### config.mk
export PLATFORM = asap7
export DESIGN_NAME = spi_flash_responder
export DESIGN_NICKNAME = d
export VERILOG_FILES = /design/src/rtl/spi_flash_responder.sv
export SDC_FILE = /design/constraint.sdc
export NUM_CORES = 2
export LEC_CHECK = 0
export BUFFER_PORTS_ARGS = -buffer_cell BUFx4_ASAP7_75t_R
export CAP_MARGIN = 15
export CORE_MARGIN = 1.2
export CORE_UTILIZATION = 65
export CORNER = WC
export CTS_BUF_LIST = BUFx2_ASAP7_75t_R
export CTS_CLUSTER_SIZE = 28
export DETAILED_ROUTE_END_ITERATION = 10
export GPL_TIMING_DRIVEN = 0
export PLACE_DENSITY = 0.86
export SYNTH_ARGS = -nofsm -noshare
export SYNTH_HDL_FRONTEND = slang
export SYNTH_SLANG_ARGS = --single-unit
export TNS_END_PERCENT = 5
### constraint.sdc
# times in ps, capacitances in fF
create_clock -name clk -period 860 [get_ports clk]
set_input_delay 86 -clock clk [delete_from_list [all_inputs] [get_ports clk]]
set_output_delay 86 -clock clk [all_outputs]
set_load 0.5 [all_outputs]
### src/rtl/spi_flash_responder.sv
// SPI mode-0 READ (0x03) responder emulating the program flash; backing store
// is an internal byte array written through a host load port while idle.
module spi_flash_responder #(
  parameter int          ADDR_BITS = 8,
  parameter logic [7:0]  READ_CMD  = 8'h03
) (
  input  logic                 clk,
  input  logic                 rst,
  input  logic                 spi_cs_i,
  input  logic                 spi_sclk_i,
  input  logic                 spi_mosi_i,
  output logic                 spi_miso_o,
  output logic                 spi_miso_oe,
  input  logic                 load_en,
  input  logic [ADDR_BITS-1:0] load_addr,
  input  logic [7:0]           load_data,
  output logic                 busy
);

  localparam int DEPTH = 2 ** ADDR_BITS;

  typedef enum logic [2:0] {
    S_IDLE,
    S_CMD,
    S_ADDR,
    S_DATA,
    S_IGNORE
  } state_t;

  state_t r_state;
  state_t w_state_next;

  logic r_cs_s1, r_cs_s2, r_cs_prev;
  logic r_sclk_s1, r_sclk_s2, r_sclk_prev;
  logic r_mosi_s1, r_mosi_s2;

  logic [4:0]           r_cnt;
  logic [6:0]           r_cmd;
  logic [ADDR_BITS-2:0] r_addr;
  logic [ADDR_BITS-1:0] r_ptr;
  logic [6:0]           r_shift;
  logic                 r_miso;
  logic                 r_oe;

  logic [7:0] r_mem [DEPTH];

  logic                 w_cs_fall, w_cs_rise;
  logic                 w_sclk_rise, w_sclk_fall;
  logic [7:0]           w_cmd;
  logic [ADDR_BITS-1:0] w_addr;
  logic [7:0]           w_rd_byte;

  always_ff @(posedge clk) begin
    if (rst) begin
      r_cs_s1     <= 1'b0;
      r_cs_s2     <= 1'b0;
      r_cs_prev   <= 1'b0;
      r_sclk_s1   <= 1'b0;
      r_sclk_s2   <= 1'b0;
      r_sclk_prev <= 1'b0;
      r_mosi_s1   <= 1'b0;
      r_mosi_s2   <= 1'b0;
    end else begin
      r_cs_s1     <= spi_cs_i;
      r_cs_s2     <= r_cs_s1;
      r_cs_prev   <= r_cs_s2;
      r_sclk_s1   <= spi_sclk_i;
      r_sclk_s2   <= r_sclk_s1;
      r_sclk_prev <= r_sclk_s2;
      r_mosi_s1   <= spi_mosi_i;
      r_mosi_s2   <= r_mosi_s1;
    end
  end

  // Synchronizers reset low, so a cs already low at reset release shows no edge.
  assign w_cs_fall   = r_cs_prev & ~r_cs_s2;
  assign w_cs_rise   = ~r_cs_prev & r_cs_s2;
  assign w_sclk_rise = ~r_sclk_prev & r_sclk_s2;
  assign w_sclk_fall = r_sclk_prev & ~r_sclk_s2;

  assign w_cmd     = {r_cmd, r_mosi_s2};
  assign w_addr    = {r_addr, r_mosi_s2};
  assign w_rd_byte = r_mem[r_ptr];

  always_ff @(posedge clk) begin
    if (rst) begin
      r_state <= S_IDLE;
    end else begin
      r_state <= w_state_next;
    end
  end

  always_comb begin
    w_state_next = r_state;
    if (w_cs_rise) begin
      w_state_next = S_IDLE;
    end else begin
      case (r_state)
        S_IDLE:  if (w_cs_fall) w_state_next = S_CMD;
        S_CMD:   if (w_sclk_rise && r_cnt == 5'd7)
                   w_state_next = (w_cmd == READ_CMD) ? S_ADDR : S_IGNORE;
        S_ADDR:  if (w_sclk_rise && r_cnt == 5'd23) w_state_next = S_DATA;
        default: w_state_next = r_state;
      endcase
    end
  end

  always_ff @(posedge clk) begin
    if (rst) begin
      r_cnt   <= '0;
      r_cmd   <= '0;
      r_addr  <= '0;
      r_ptr   <= '0;
      r_shift <= '0;
      r_miso  <= 1'b0;
      r_oe    <= 1'b0;
    end else if (w_cs_rise) begin
      r_miso <= 1'b0;
      r_oe   <= 1'b0;
    end else begin
      case (r_state)
        S_IDLE: begin
          r_miso <= 1'b0;
          r_oe   <= 1'b0;
          if (w_cs_fall) r_cnt <= '0;
        end
        S_CMD: begin
          if (w_sclk_rise) begin
            r_cmd <= w_cmd[6:0];
            r_cnt <= (r_cnt == 5'd7) ? 5'd0 : r_cnt + 5'd1;
          end
        end
        S_ADDR: begin
          // Only the low ADDR_BITS of the 24-bit address survive the shift.
          if (w_sclk_rise) begin
            r_addr <= w_addr[ADDR_BITS-2:0];
            if (r_cnt == 5'd23) begin
              r_ptr <= w_addr;
              r_cnt <= '0;
              r_oe  <= 1'b1;
            end else begin
              r_cnt <= r_cnt + 5'd1;
            end
          end
        end
        S_DATA: begin
          if (w_sclk_fall) begin
            if (r_cnt[2:0] == 3'd0) begin
              r_miso  <= w_rd_byte[7];
              r_shift <= w_rd_byte[6:0];
              r_ptr   <= r_ptr + ADDR_BITS'(1);
            end else begin
              r_miso  <= r_shift[6];
              r_shift <= {r_shift[5:0], 1'b0};
            end
          end else if (w_sclk_rise) begin
            r_cnt <= {2'b00, r_cnt[2:0] + 3'd1};
          end
        end
        default: begin
          r_miso <= 1'b0;
          r_oe   <= 1'b0;
        end
      endcase
    end
  end

  always_ff @(posedge clk) begin
    if (load_en && r_state == S_IDLE) r_mem[load_addr] <= load_data;
  end

  assign spi_miso_o  = r_miso;
  assign spi_miso_oe = r_oe;
  assign busy        = (r_state != S_IDLE);

endmodule

### asap7_excerpts/config.mk
# Some lines of asap7/config.mk
# A value set with ?= is a default, which the design's own settings replace.
export DONT_USE_CELLS          = *x1p*_ASAP7* *xp*_ASAP7*
export DONT_USE_CELLS          += SDF* ICG*
export IO_PLACER_H             ?= M4
export IO_PLACER_V             ?= M5
export MIN_ROUTING_LAYER       ?= M2
export MIN_CLK_ROUTING_LAYER   ?= M4
export MAX_ROUTING_LAYER       ?= M7
### asap7_excerpts/tech.lef
# Some lines of asap7/lef/asap7_tech_1x_201209.lef
LAYER M1
  TYPE ROUTING ;
  DIRECTION VERTICAL ;
  PITCH 0.036 ;
  WIDTH 0.018 ;
END M1
LAYER M2
  TYPE ROUTING ;
  DIRECTION HORIZONTAL ;
  WIDTH 0.018 ;
  PITCH 0.045 0.036 ;
END M2
LAYER M3
  TYPE ROUTING ;
  DIRECTION VERTICAL ;
  PITCH 0.036 ;
  WIDTH 0.018 ;
END M3
LAYER M4
  TYPE ROUTING ;
  DIRECTION HORIZONTAL ;
  PITCH 0.048 ;
  WIDTH 0.024 ;
END M4
LAYER M5
  TYPE ROUTING ;
  DIRECTION VERTICAL ;
  PITCH 0.048 ;
  WIDTH 0.024 ;
END M5
LAYER M6
  TYPE ROUTING ;
  DIRECTION HORIZONTAL ;
  PITCH 0.064 ;
  WIDTH 0.032 ;
END M6
LAYER M7
  TYPE ROUTING ;
  DIRECTION VERTICAL ;
  PITCH 0.064 ;
  WIDTH 0.032 ;
  TYPE ROUTING ;
  DIRECTION VERTICAL ;
END M7
# Some lines of asap7/lef/asap7sc7p5t_28_R_1x_220121a.lef
SITE asap7sc7p5t
  CLASS CORE ;
  SIZE 0.054 BY 0.270 ;
END asap7sc7p5t
### asap7_excerpts/setRC.tcl
# Some lines of asap7/setRC.tcl
# kohm/um and fF/um, for estimates until the routed wires are extracted.
set_layer_rc -layer M2 -resistance 4.62311E-02 -capacitance 1.84542E-01
set_layer_rc -layer M3 -resistance 3.63251E-02 -capacitance 1.53955E-01
set_layer_rc -layer M4 -resistance 2.03083E-02 -capacitance 1.89434E-01
set_layer_rc -layer M5 -resistance 1.93005E-02 -capacitance 1.71593E-01
set_layer_rc -layer M6 -resistance 1.18619E-02 -capacitance 1.76146E-01
set_layer_rc -layer M7 -resistance 1.25311E-02 -capacitance 1.47030E-01
set_wire_rc -signal -resistance 3.23151E-02 -capacitance 1.73323E-01
set_wire_rc -clock -resistance 5.13971E-02 -capacitance 1.44549E-01
### asap7_excerpts/cells.lib
/* An excerpt, not the whole library; the values are those that the flow read. Cells: for some kinds
   of gate, the type with the most instances after synthesis. It also covers part of the worst setup
   path after layout. Delay tables are given for some arcs of that path. Of an arc's conditions,
   only those that set its delay on the path are kept. Units and nominal conditions, the same in
   each file, are given once. Everything else is left out. */
/* asap7/lib/NLDM/asap7sc7p5t_AO_RVT_SS_nldm_211120.lib.gz */
library (asap7sc7p5t_AO_RVT_SS_nldm_211120) {
  delay_model : table_lookup;
  capacitive_load_unit (1,ff);
  leakage_power_unit : "1pW";
  time_unit : "1ps";
  voltage_unit : "1V";
  nom_temperature : 100;
  nom_voltage : 0.63;
  operating_conditions (PVT_0P63V_100C) {
    process : 1;
    temperature : 100;
    voltage : 0.63;
  }
  lu_table_template (delay_template_7x7_x1) {
    variable_1 : input_net_transition;
    variable_2 : total_output_net_capacitance;
  }
  cell (AO21x1_ASAP7_75t_R) {
    area : 0.08748;
    leakage_power () {
      value : 1595.57;
    }
    pin (Y) {
      direction : output;
      function : "(A1 * A2) + (B)";
    }
    pin (A1) {
      direction : input;
      capacitance : 0.514506;
      rise_capacitance : 0.514506;
      fall_capacitance : 0.50706;
    }
    pin (A2) {
      direction : input;
      capacitance : 0.528252;
      rise_capacitance : 0.528014;
      fall_capacitance : 0.528252;
    }
    pin (B) {
      direction : input;
      capacitance : 0.529141;
      rise_capacitance : 0.525341;
      fall_capacitance : 0.529141;
    }
  }
  cell (AO32x1_ASAP7_75t_R) {
    area : 0.11664;
    pin (Y) {
      direction : output;
      function : "(A1 * A2 * A3) + (B1 * B2)";
      timing () {
        related_pin : "A3";
        timing_sense : positive_unate;
        timing_type : combinational;
        when : "(A1 * A2 * B1 * !B2)";
        cell_fall (delay_template_7x7_x1) {
          index_1 ("5, 10, 20, 40, 80, 160, 320");
          index_2 ("0.72, 1.44, 2.88, 5.76, 11.52, 23.04, 46.08");
          values ( \
            "44.4939, 49.8004, 58.4965, 73.722, 102.257, 158.285, 269.835", \
            "45.9461, 51.251, 59.9809, 75.2034, 103.741, 159.765, 271.318", \
            "48.4796, 53.771, 62.5539, 77.7741, 106.299, 162.331, 273.888", \
            "53.504, 58.8017, 67.57, 82.8114, 111.348, 167.387, 278.94", \
            "62.8079, 68.22, 76.9669, 92.2749, 120.799, 176.807, 288.352", \
            "76.1935, 81.9208, 91.1528, 106.802, 135.668, 191.775, 303.288", \
            "96.0535, 102.379, 112.27, 128.566, 157.689, 214.072, 325.856" \
          );
        }
      }
    }
    pin (A1) {
      direction : input;
      capacitance : 0.466978;
      rise_capacitance : 0.464106;
      fall_capacitance : 0.466978;
    }
    pin (A2) {
      direction : input;
      capacitance : 0.382854;
      rise_capacitance : 0.382854;
      fall_capacitance : 0.380172;
    }
    pin (A3) {
      direction : input;
      capacitance : 0.431154;
      rise_capacitance : 0.431154;
      fall_capacitance : 0.427334;
    }
    pin (B1) {
      direction : input;
      capacitance : 0.415392;
      rise_capacitance : 0.415392;
      fall_capacitance : 0.415157;
    }
    pin (B2) {
      direction : input;
      capacitance : 0.373094;
      rise_capacitance : 0.373094;
      fall_capacitance : 0.368904;
    }
  }
}
/* asap7/lib/NLDM/asap7sc7p5t_OA_RVT_SS_nldm_211120.lib.gz */
library (asap7sc7p5t_OA_RVT_SS_nldm_211120) {
  lu_table_template (delay_template_7x7_x1) {
    variable_1 : input_net_transition;
    variable_2 : total_output_net_capacitance;
  }
  cell (OA211x2_ASAP7_75t_R) {
    area : 0.11664;
    pin (Y) {
      direction : output;
      function : "(A1 * B * C) + (A2 * B * C)";
      timing () {
        related_pin : "B";
        timing_sense : positive_unate;
        timing_type : combinational;
        when : "(A1 * A2 * C)";
        cell_fall (delay_template_7x7_x1) {
          index_1 ("5, 10, 20, 40, 80, 160, 320");
          index_2 ("1.44, 2.88, 5.76, 11.52, 23.04, 46.08, 92.16");
          values ( \
            "52.6754, 58.8834, 68.6641, 84.8274, 114.046, 170.411, 282.341", \
            "54.3689, 60.5942, 70.3764, 86.6268, 115.854, 172.225, 284.156", \
            "57.5715, 63.7942, 73.5612, 89.8033, 119.07, 175.448, 287.356", \
            "64.5959, 70.8144, 80.6286, 96.8584, 126.142, 182.533, 294.458", \
            "79.7972, 85.8514, 95.6142, 111.83, 141.093, 197.478, 309.389", \
            "105.545, 112.206, 122.343, 138.857, 168.102, 224.511, 336.308", \
            "141.372, 148.87, 160.256, 177.742, 207.79, 264.297, 376.009" \
          );
        }
      }
    }
    pin (A1) {
      direction : input;
      capacitance : 0.452518;
      rise_capacitance : 0.450054;
      fall_capacitance : 0.452518;
    }
    pin (A2) {
      direction : input;
      capacitance : 0.481403;
      rise_capacitance : 0.481403;
      fall_capacitance : 0.480953;
    }
    pin (B) {
      direction : input;
      capacitance : 0.364942;
      rise_capacitance : 0.364942;
      fall_capacitance : 0.359935;
    }
    pin (C) {
      direction : input;
      capacitance : 0.375156;
      rise_capacitance : 0.375156;
      fall_capacitance : 0.368269;
    }
  }
}
/* asap7/lib/NLDM/asap7sc7p5t_SEQ_RVT_SS_nldm_220123.lib */
library (asap7sc7p5t_SEQ_RVT_SS_nldm_220123) {
  cell (DFFHQNx1_ASAP7_75t_R) {
    area : 0.2916;
    leakage_power () {
      value : 3148.24;
    }
    pin (QN) {
      direction : output;
      function : "IQN";
    }
    pin (CLK) {
      direction : input;
      capacitance : 0.446638;
      rise_capacitance : 0.446567;
      fall_capacitance : 0.446638;
    }
    pin (D) {
      direction : input;
      capacitance : 0.524726;
      rise_capacitance : 0.524726;
      fall_capacitance : 0.518657;
    }
    ff (IQN,IQNN) {
      clocked_on : "CLK";
      next_state : "!D";
    }
  }
}
/* asap7/lib/NLDM/asap7sc7p5t_SIMPLE_RVT_SS_nldm_211120.lib.gz */
library (asap7sc7p5t_SIMPLE_RVT_SS_nldm_211120) {
  cell (NOR2x1_ASAP7_75t_R) {
    area : 0.08748;
    leakage_power () {
      value : 1352.53;
    }
    pin (Y) {
      direction : output;
      function : "(!A * !B)";
    }
    pin (A) {
      direction : input;
      capacitance : 0.940205;
      rise_capacitance : 0.913092;
      fall_capacitance : 0.940205;
    }
    pin (B) {
      direction : input;
      capacitance : 0.955654;
      rise_capacitance : 0.955654;
      fall_capacitance : 0.953931;
    }
  }
}
# --- Word level (Yosys, flattened, before mapping) ---
# Memories as Yosys holds them, arrays and structs flattened. A register that Yosys moved wholly into a read port is not among the register bits.
# Index checks and enable logic that the tools add are counted.
classes:
  n_addsub: 3
  eq_ne: 16
  muxes: 29
  bitwise: 11
  reduce_logical: 20
op_table:
  columns: ["cell", "count"]
  rows:
  - ["$mux 8", 6]
  - ["$mux 5", 7]
  - ["$ne 2x2->1 const B", 10]
  - ["$pmux 5 s4", 1]
  - ["$pmux 8 s2", 1]
  - ["$mux 3", 4]
  - ["$reduce_and 3->1", 4]
  - ["$pmux 3 s3", 1]
  - ["$add 8x1->8 const B", 1]
  - ["$eq 8x2->1 const B", 1]
  - ["$mux 7", 1]
  - ["$not 1->1", 7]
  - ["$reduce_and 7->1", 1]
  - ["$eq 3x2->1 const B", 2]
  - ["$logic_not 3->1", 2]
  - ["$mux 1", 6]
  - ["$reduce_and 6->1", 1]
  - ["$reduce_bool 3->1", 2]
  - ["$reduce_or 2->1", 3]
  - ["$add 5x1->5 const B", 1]
  - ["$eq 5x3->1 const B", 1]
  - ["$eq 5x5->1 const B", 1]
  - ["$and 1x1->1", 4]
  - ["$pmux 1 s2", 2]
  - ["7 further kinds", 9]
word_totals:
  ff_bits: 47
  ramBits: 2048
  inputBits: 22
  n_memories: 1
mem_list:
  columns: ["memory", "depth", "width", "read_ports", "rd_clocked_by_memory_dff", "wr", "line", "source"]
  rows:
  - ["r_mem", 256, 8, 1, 1, 1, "45", "logic [7:0] r_mem [DEPTH];"]

# --- Longest topological paths before layout ---
depth:
  depth_word: 6
  ltp_mapped: 14

# --- Worst setup path after synthesis ---
# No wires, ideal clock.
synth_timing:
  kind: "register -> register"
  start: "reg (tool-made name)"
  end: "reg r_shift[6]"
  setup_ps: 29.8
  t_arrival_ps: 594.8
  slack_ps: 235.3
  path_stages_with_launch: 14
  n_path_buf: 5
  period_less_slack_ps: 624.7
  path_cell_list: "DFFHQNx1 -> INVx2 -> BUFx2 -> BUFx3 -> BUFx3 -> BUFx2 -> BUFx2 -> OA211x2 -> AOI211x1 -> OAI22x1 -> OA211x2 -> OAI21x1 -> AOI211x1 -> OAI22x1"
synth_lines:
  columns: ["item", "line", "source"]
  rows:
  - ["end signal, assigned", "150", "r_shift <= w_rd_byte[6:0];"]
  - ["end signal, assigned", "154", "r_shift <= {r_shift[5:0], 1'b0};"]
  - ["end, declared", "41", "logic [6:0] r_shift;"]

# --- Use of the excerpt's cells after synthesis ---
synth_cell_usage:
  columns: ["lib_cell", "count", "total_area_um2"]
  rows:
  - ["AO21x1", 2368, 207.153]
  - ["DFFHQNx1", 2103, 613.235]
  - ["NOR2x1", 2066, 180.734]
  - ["OA211x2", 703, 81.998]
  - ["AO32x1", 28, 3.266]
  - ["types not in the excerpt (29)", 3887, 334.494]
  - ["total", 11155, 1420.879]

# --- Worst setup path after layout, arc by arc ---
# With extracted wires. A load is pins plus wire; the timer also models wire resistance, so a delay can differ from the table's value at that load.
layout_launch:
  kind: "register -> register"
  launch_clk_at_ps: 288.7
layout_arcs:
  columns: ["lib_cell", "arc", "edges", "input_wire_delay_ps", "input_slew_ps", "fanout", "output_load_fF", "arc_delay_ps", "t_out_ps"]
  rows:
  - ["DFFHQNx1", "CLK -> QN", "rise -> fall", 0.0, 35.8, 1, 1.43, 87.8, 376.5]
  - ["BUFx4f", "A -> Y", "fall -> fall", 0.2, 39.7, 7, 14.55, 50.9, 427.6]
  - ["AND2x2", "B -> Y", "fall -> fall", 8.4, 54.1, 4, 9.29, 65.7, 501.8]
  - ["BUFx2", "A -> Y", "fall -> fall", 1.1, 57.1, 10, 19.76, 89.2, 592.1]
  - ["BUFx2", "A -> Y", "fall -> fall", 6.4, 115.5, 10, 21.98, 93.4, 691.8]
  - ["OA211x2", "B -> Y", "fall -> fall", 32.6, 165.7, 1, 1.54, 107.2, 831.7]
  - ["OR4x1", "C -> Y", "fall -> fall", 0.2, 29.1, 1, 1.64, 67.9, 899.9]
  - ["AO32x1", "A3 -> Y", "fall -> fall", 0.2, 34.1, 1, 3.25, 67.6, 967.7]
  - ["AO32x1", "A2 -> Y", "fall -> fall", 1.2, 46.1, 1, 0.85, 52.9, 1021.7]
  - ["OR5x1", "C -> Y", "fall -> fall", 0.1, 19.9, 1, 3.06, 89.3, 1111.1]
  - ["OA211x2", "B -> Y", "fall -> fall", 0.5, 51.9, 1, 0.71, 66.0, 1177.7]
  - ["BUFx3", "A -> Y", "fall -> fall", 0.1, 20.5, 1, 0.59, 28.3, 1206.0]
layout_path_end:
  t_arrival_ps: 1206.0
  required_ps: 1145.1
  slack_ps: -60.9

==> flow_summary_export.csv <==
group,metric,value,unit
critical_path,critical_path.n_buffers_inverters,4,
sta,fin_tns_setup,-320,ps
sta,rsz0062_at_grt,"true",
pwr,power,0.00578,W
cts,clk_pin_slew_worst_paths,43,ps
route,m2_wire_length,12900,um
route,dr_total_vias,129000,
outcome,violations_in_the_final_reports,"slew limit, setup timing",
route,avgRoutedWirePerCell,5.48,um
place,post-place-cells,11600,
synth,synth-seq-cells,2103,
cts,tritoncts_num_sinks,2103,
synth,synthesized_instance_count,11200,
floorplanning,die_height,49.2,um
finish,fillerInstances,10800,
synth,netlist_top_cells_count,"AO21x1, DFFHQNx1, NOR2x1",
critical_path,cp_cell_sequence,"BUFx4f > AND2x2 > BUFx2 > BUFx2 > OA211x2 > OR4x1 > AO32x1 > AO32x1 > OR5x1 > OA211x2 > BUFx3",
critical_path,crit_path_max_fanout,10,
sta,timing_max_transition_violations_final,21,
critical_path,ff2ff_path_depth,11,
critical_path,cp_top_family,"compound AO/OA/AOI/OAI gates",
critical_path,cp.depth,11,
synth,synth_comb_area_leader,"compound AO/OA/AOI/OAI gates",
place,post_detailed_placement_half_perimeter_wirelength,45100,um
floorplanning,fp.dieArea,0.00242,sq mm
global_routing,grt_first_pass_wirelength,84500,um
sta,final_hold_viol_count,0,
synth,synth_sequential_area_ratio,43.2,%
sta,timing.final.crit_share,107,%
synth,yosys.area_share.simple,23.5,%
route,drtIter0Drc,5680,
cts,cts-buffers-inserted,375,
synth,syn-num-nets,11200,
route,route.detailed.drc,0,
job,max_cap_violations,0,
global_routing,global_route.usage.total,31.6,%
synth,synth.most_common_cell,"AO21x1",
route,drtPass1Iterations,6,
critical_path,critical_path.max_stage_delay,107,ps
worst_hold_path,hold_class,"input port to register",
place,port_buffers,14,
route,detail_route.vias_per_cell,10.5,
sta,max_freq,1090,MHz
floorplanning,initial_core_utilization,65.5,%
route,wl_m4,17900,um
floorplanning,core,0.00217,sq mm
pwr,power.static_leakage,19500,nW
sta,clock_skew,44.1,ps
outcome,run_status,"finished with violations",
cts,clock_tree_root,"BUFx2",
worst_hold_path,hold-path-cell-count,8,
finish,antenna_cells,0,
critical_path,start_kind,"register",
synth,yosysWarningCount,1,
finish,finish.cell_count_without_fillers,12300,
synth,synthTopCellsByArea,"DFFHQNx1, AO21x1, NOR2x1, OA211x2, BUFx2",
synth,synth_largest_area_cell,"DFFHQNx1",
critical_path,timing_worst_setup_path_type,"register to register",
cts,cts.htree.levels,5,
finish,final_core_utilization,68.8,%
synth,post_synth_xor_area_fraction,0,%
sta,tightest_slew,347,ps
pwr,power_per_cell_area,3870,mW/mm^2
pwr,power.ir.vdd_worst,1830,uV
sta,layout_min_cycle_time,921,ps
floorplanning,placementRows,172,
place,gp_routability_congestion,0.832,
floorplanning,floorplan.io_pins,25,
global_routing,vias_in_the_first_global_route,101000,
synth,synth_compound_gate_area_share,25.7,%
critical_path,cp-end-kind,"register",
critical_path,crit_arrival,1206,ps
synth,netlist_area_pre_place,0.00142,sq mm
critical_path,required,1145,ps
critical_path,critical-path-slowest-cell,"OA211x2",
synth,synth.distinct_cells,34,
floorplanning,horiz_die_dim,49.2,um
finish,drive_above_1_share,28.1,%
global_routing,largest_net_degree_at_the_start_of_global_routing,20,
synth,synthAdderAreaFrac,0,%
synth,async_flop_share,0,%
synth,avg_cell_area_syn,0.127,sq um
synth,ys.flop_type,"DFFHQNx1",
route,m3WireLength,24600,um
route,remaining_antenna_violation_count_after_routing,0,
cts,worst_skew_pair.late_latency,325,ps
cts,cts-root-to-sink-buffers,4,
sta,setup-violations-final,8,
finish,design.final.nets,11700,
route,wl,67300,um
finish,area_growth,5.06,%
cts,tritoncts,"built",
sta,slew-limit-headroom,-8.28,%
synth,synth_top_cell_area_share,43.2,%
sta,fin_ws,-60.9,ps
global_routing,grt-ovfl-total,0,
-- timing repair --
| action | 4_1_cts | 5_1_grt |
|---|---|---|
| setup buffers | 1 | 0 |
| endpoints found under the setup margin | 8 | 7 |
| endpoints found under the hold margin | 2103 | 86 |
| pin swaps | 0 | 0 |
| resized for setup | 409 | 110 |
| hold buffers | 107 | 14 |
-- kinds of logic (layout without fill, tap and decap cells) --
logic type / Yosys count / after routing
compound gates: 3585 / 3585
buf+inv: 1682 / 2382
flops: 2103 / 2103
simple gates: 3785 / 3785
-- worst register-to-register path: cells and delay by family, from the launching register on --
| kind | cells | stage delay (ps) |
|---|---|---|
| AO/OA/AOI/OAI | 4 | 328 |
| buffers and inverters | 4 | 269 |
| flip-flops | 1 | 88 |
| AND/OR/NAND/NOR | 3 | 232 |
-- routing by layer --
metal	up-vias	part of all wire [%]	global-route usage [%]
M1	38500	-	-
M2	63100	19	52.4
M3	19500	37	50.5
M4	6386	27	31.0
M5	1719	13	24.0
M6	106	4.0	4.20
M7	-	0.27	0.0795
-- metrics by stage --
step	area (sq um)	hold slack (ps)	setup slack (ps)
2_1_floorplan	1420	71.7	235
3_5_place_dp	1430	74.2	-276
3_3_place_gp	1430	73.6	-274
5_1_grt	1490	1.11	-9.35
4_1_cts	1490	1.72	-5.83
6_report	1490	16.6	-60.9
-- cell type report --
class	instances	area, sq um	share of cell area [%]
plain buffers	1167	94.8	6.35
well taps	431	12.6	0.842
inverters	506	22.2	1.49
clock inverters	53	3.24	0.217
repair buffers	136	10.4	0.696
flip-flops and latches	2103	613	41.1
clock buffers	520	37.9	2.54
multi-input cells	7370	698	46.8
-- registers in the layout, summed over array words and instances (netlist names), named ones only --
name,flops
r_addr,7
r_cmd,7
r_cnt,5
r_cs_prev,1
r_cs_s1,1
r_cs_s2,1
r_mem,2048
r_mosi_s1,1
r_mosi_s2,1
r_ptr,8
r_sclk_prev,1
r_sclk_s1,1
r_sclk_s2,1
r_shift,7
r_state,3
spi_miso_o,1
spi_miso_oe,1
-- power by group --
| group | leakage (nW) | internal (W) | switching (W) | total, W |
|---|---|---|---|---|
| clock | 531 | 0.000481 | 0.000870 | 0.00135 |
| sequential | 6990 | 0.00276 | 0.000219 | 0.00299 |
| combinational | 12000 | 0.000672 | 0.000759 | 0.00144 |
| total | 19500 | 0.00391 | 0.00185 | 0.00578 |
-- placed cells by master, fill, tap and decap left out, drive strengths merged --
cell / instances
AND2: 337
AND3: 256
AND4: 5
AND5: 3
AO21: 2368
AO22: 1
AO221: 26
AO32: 28
AO33: 37
AOI21: 26
AOI211: 200
BUF: 1823
DFFHQN: 2103
INV: 559
NAND2: 647
NAND3: 1
NOR2: 2066
OA21: 21
OA211: 703
OA22: 4
OA221: 3
OA222: 5
OA33: 56
OAI21: 100
OAI22: 7
OR2: 280
OR3: 53
OR4: 134
OR5: 3
-- final timing paths --
kind | from | endpoint | slack (ps)
setup / recovery | register | spi_miso_o$_SDFFE_PP0P_ | -61
hold / removal | load_data[6] | r_mem[118][6]$_DFFE_PP_ | 17
setup reg to reg | register | spi_miso_o$_SDFFE_PP0P_ | -61
hold reg to reg | r_cs_s1$_SDFF_PP0_ | r_cs_s2$_SDFF_PP0_ | 74
(Power assumes the default switching activity.)
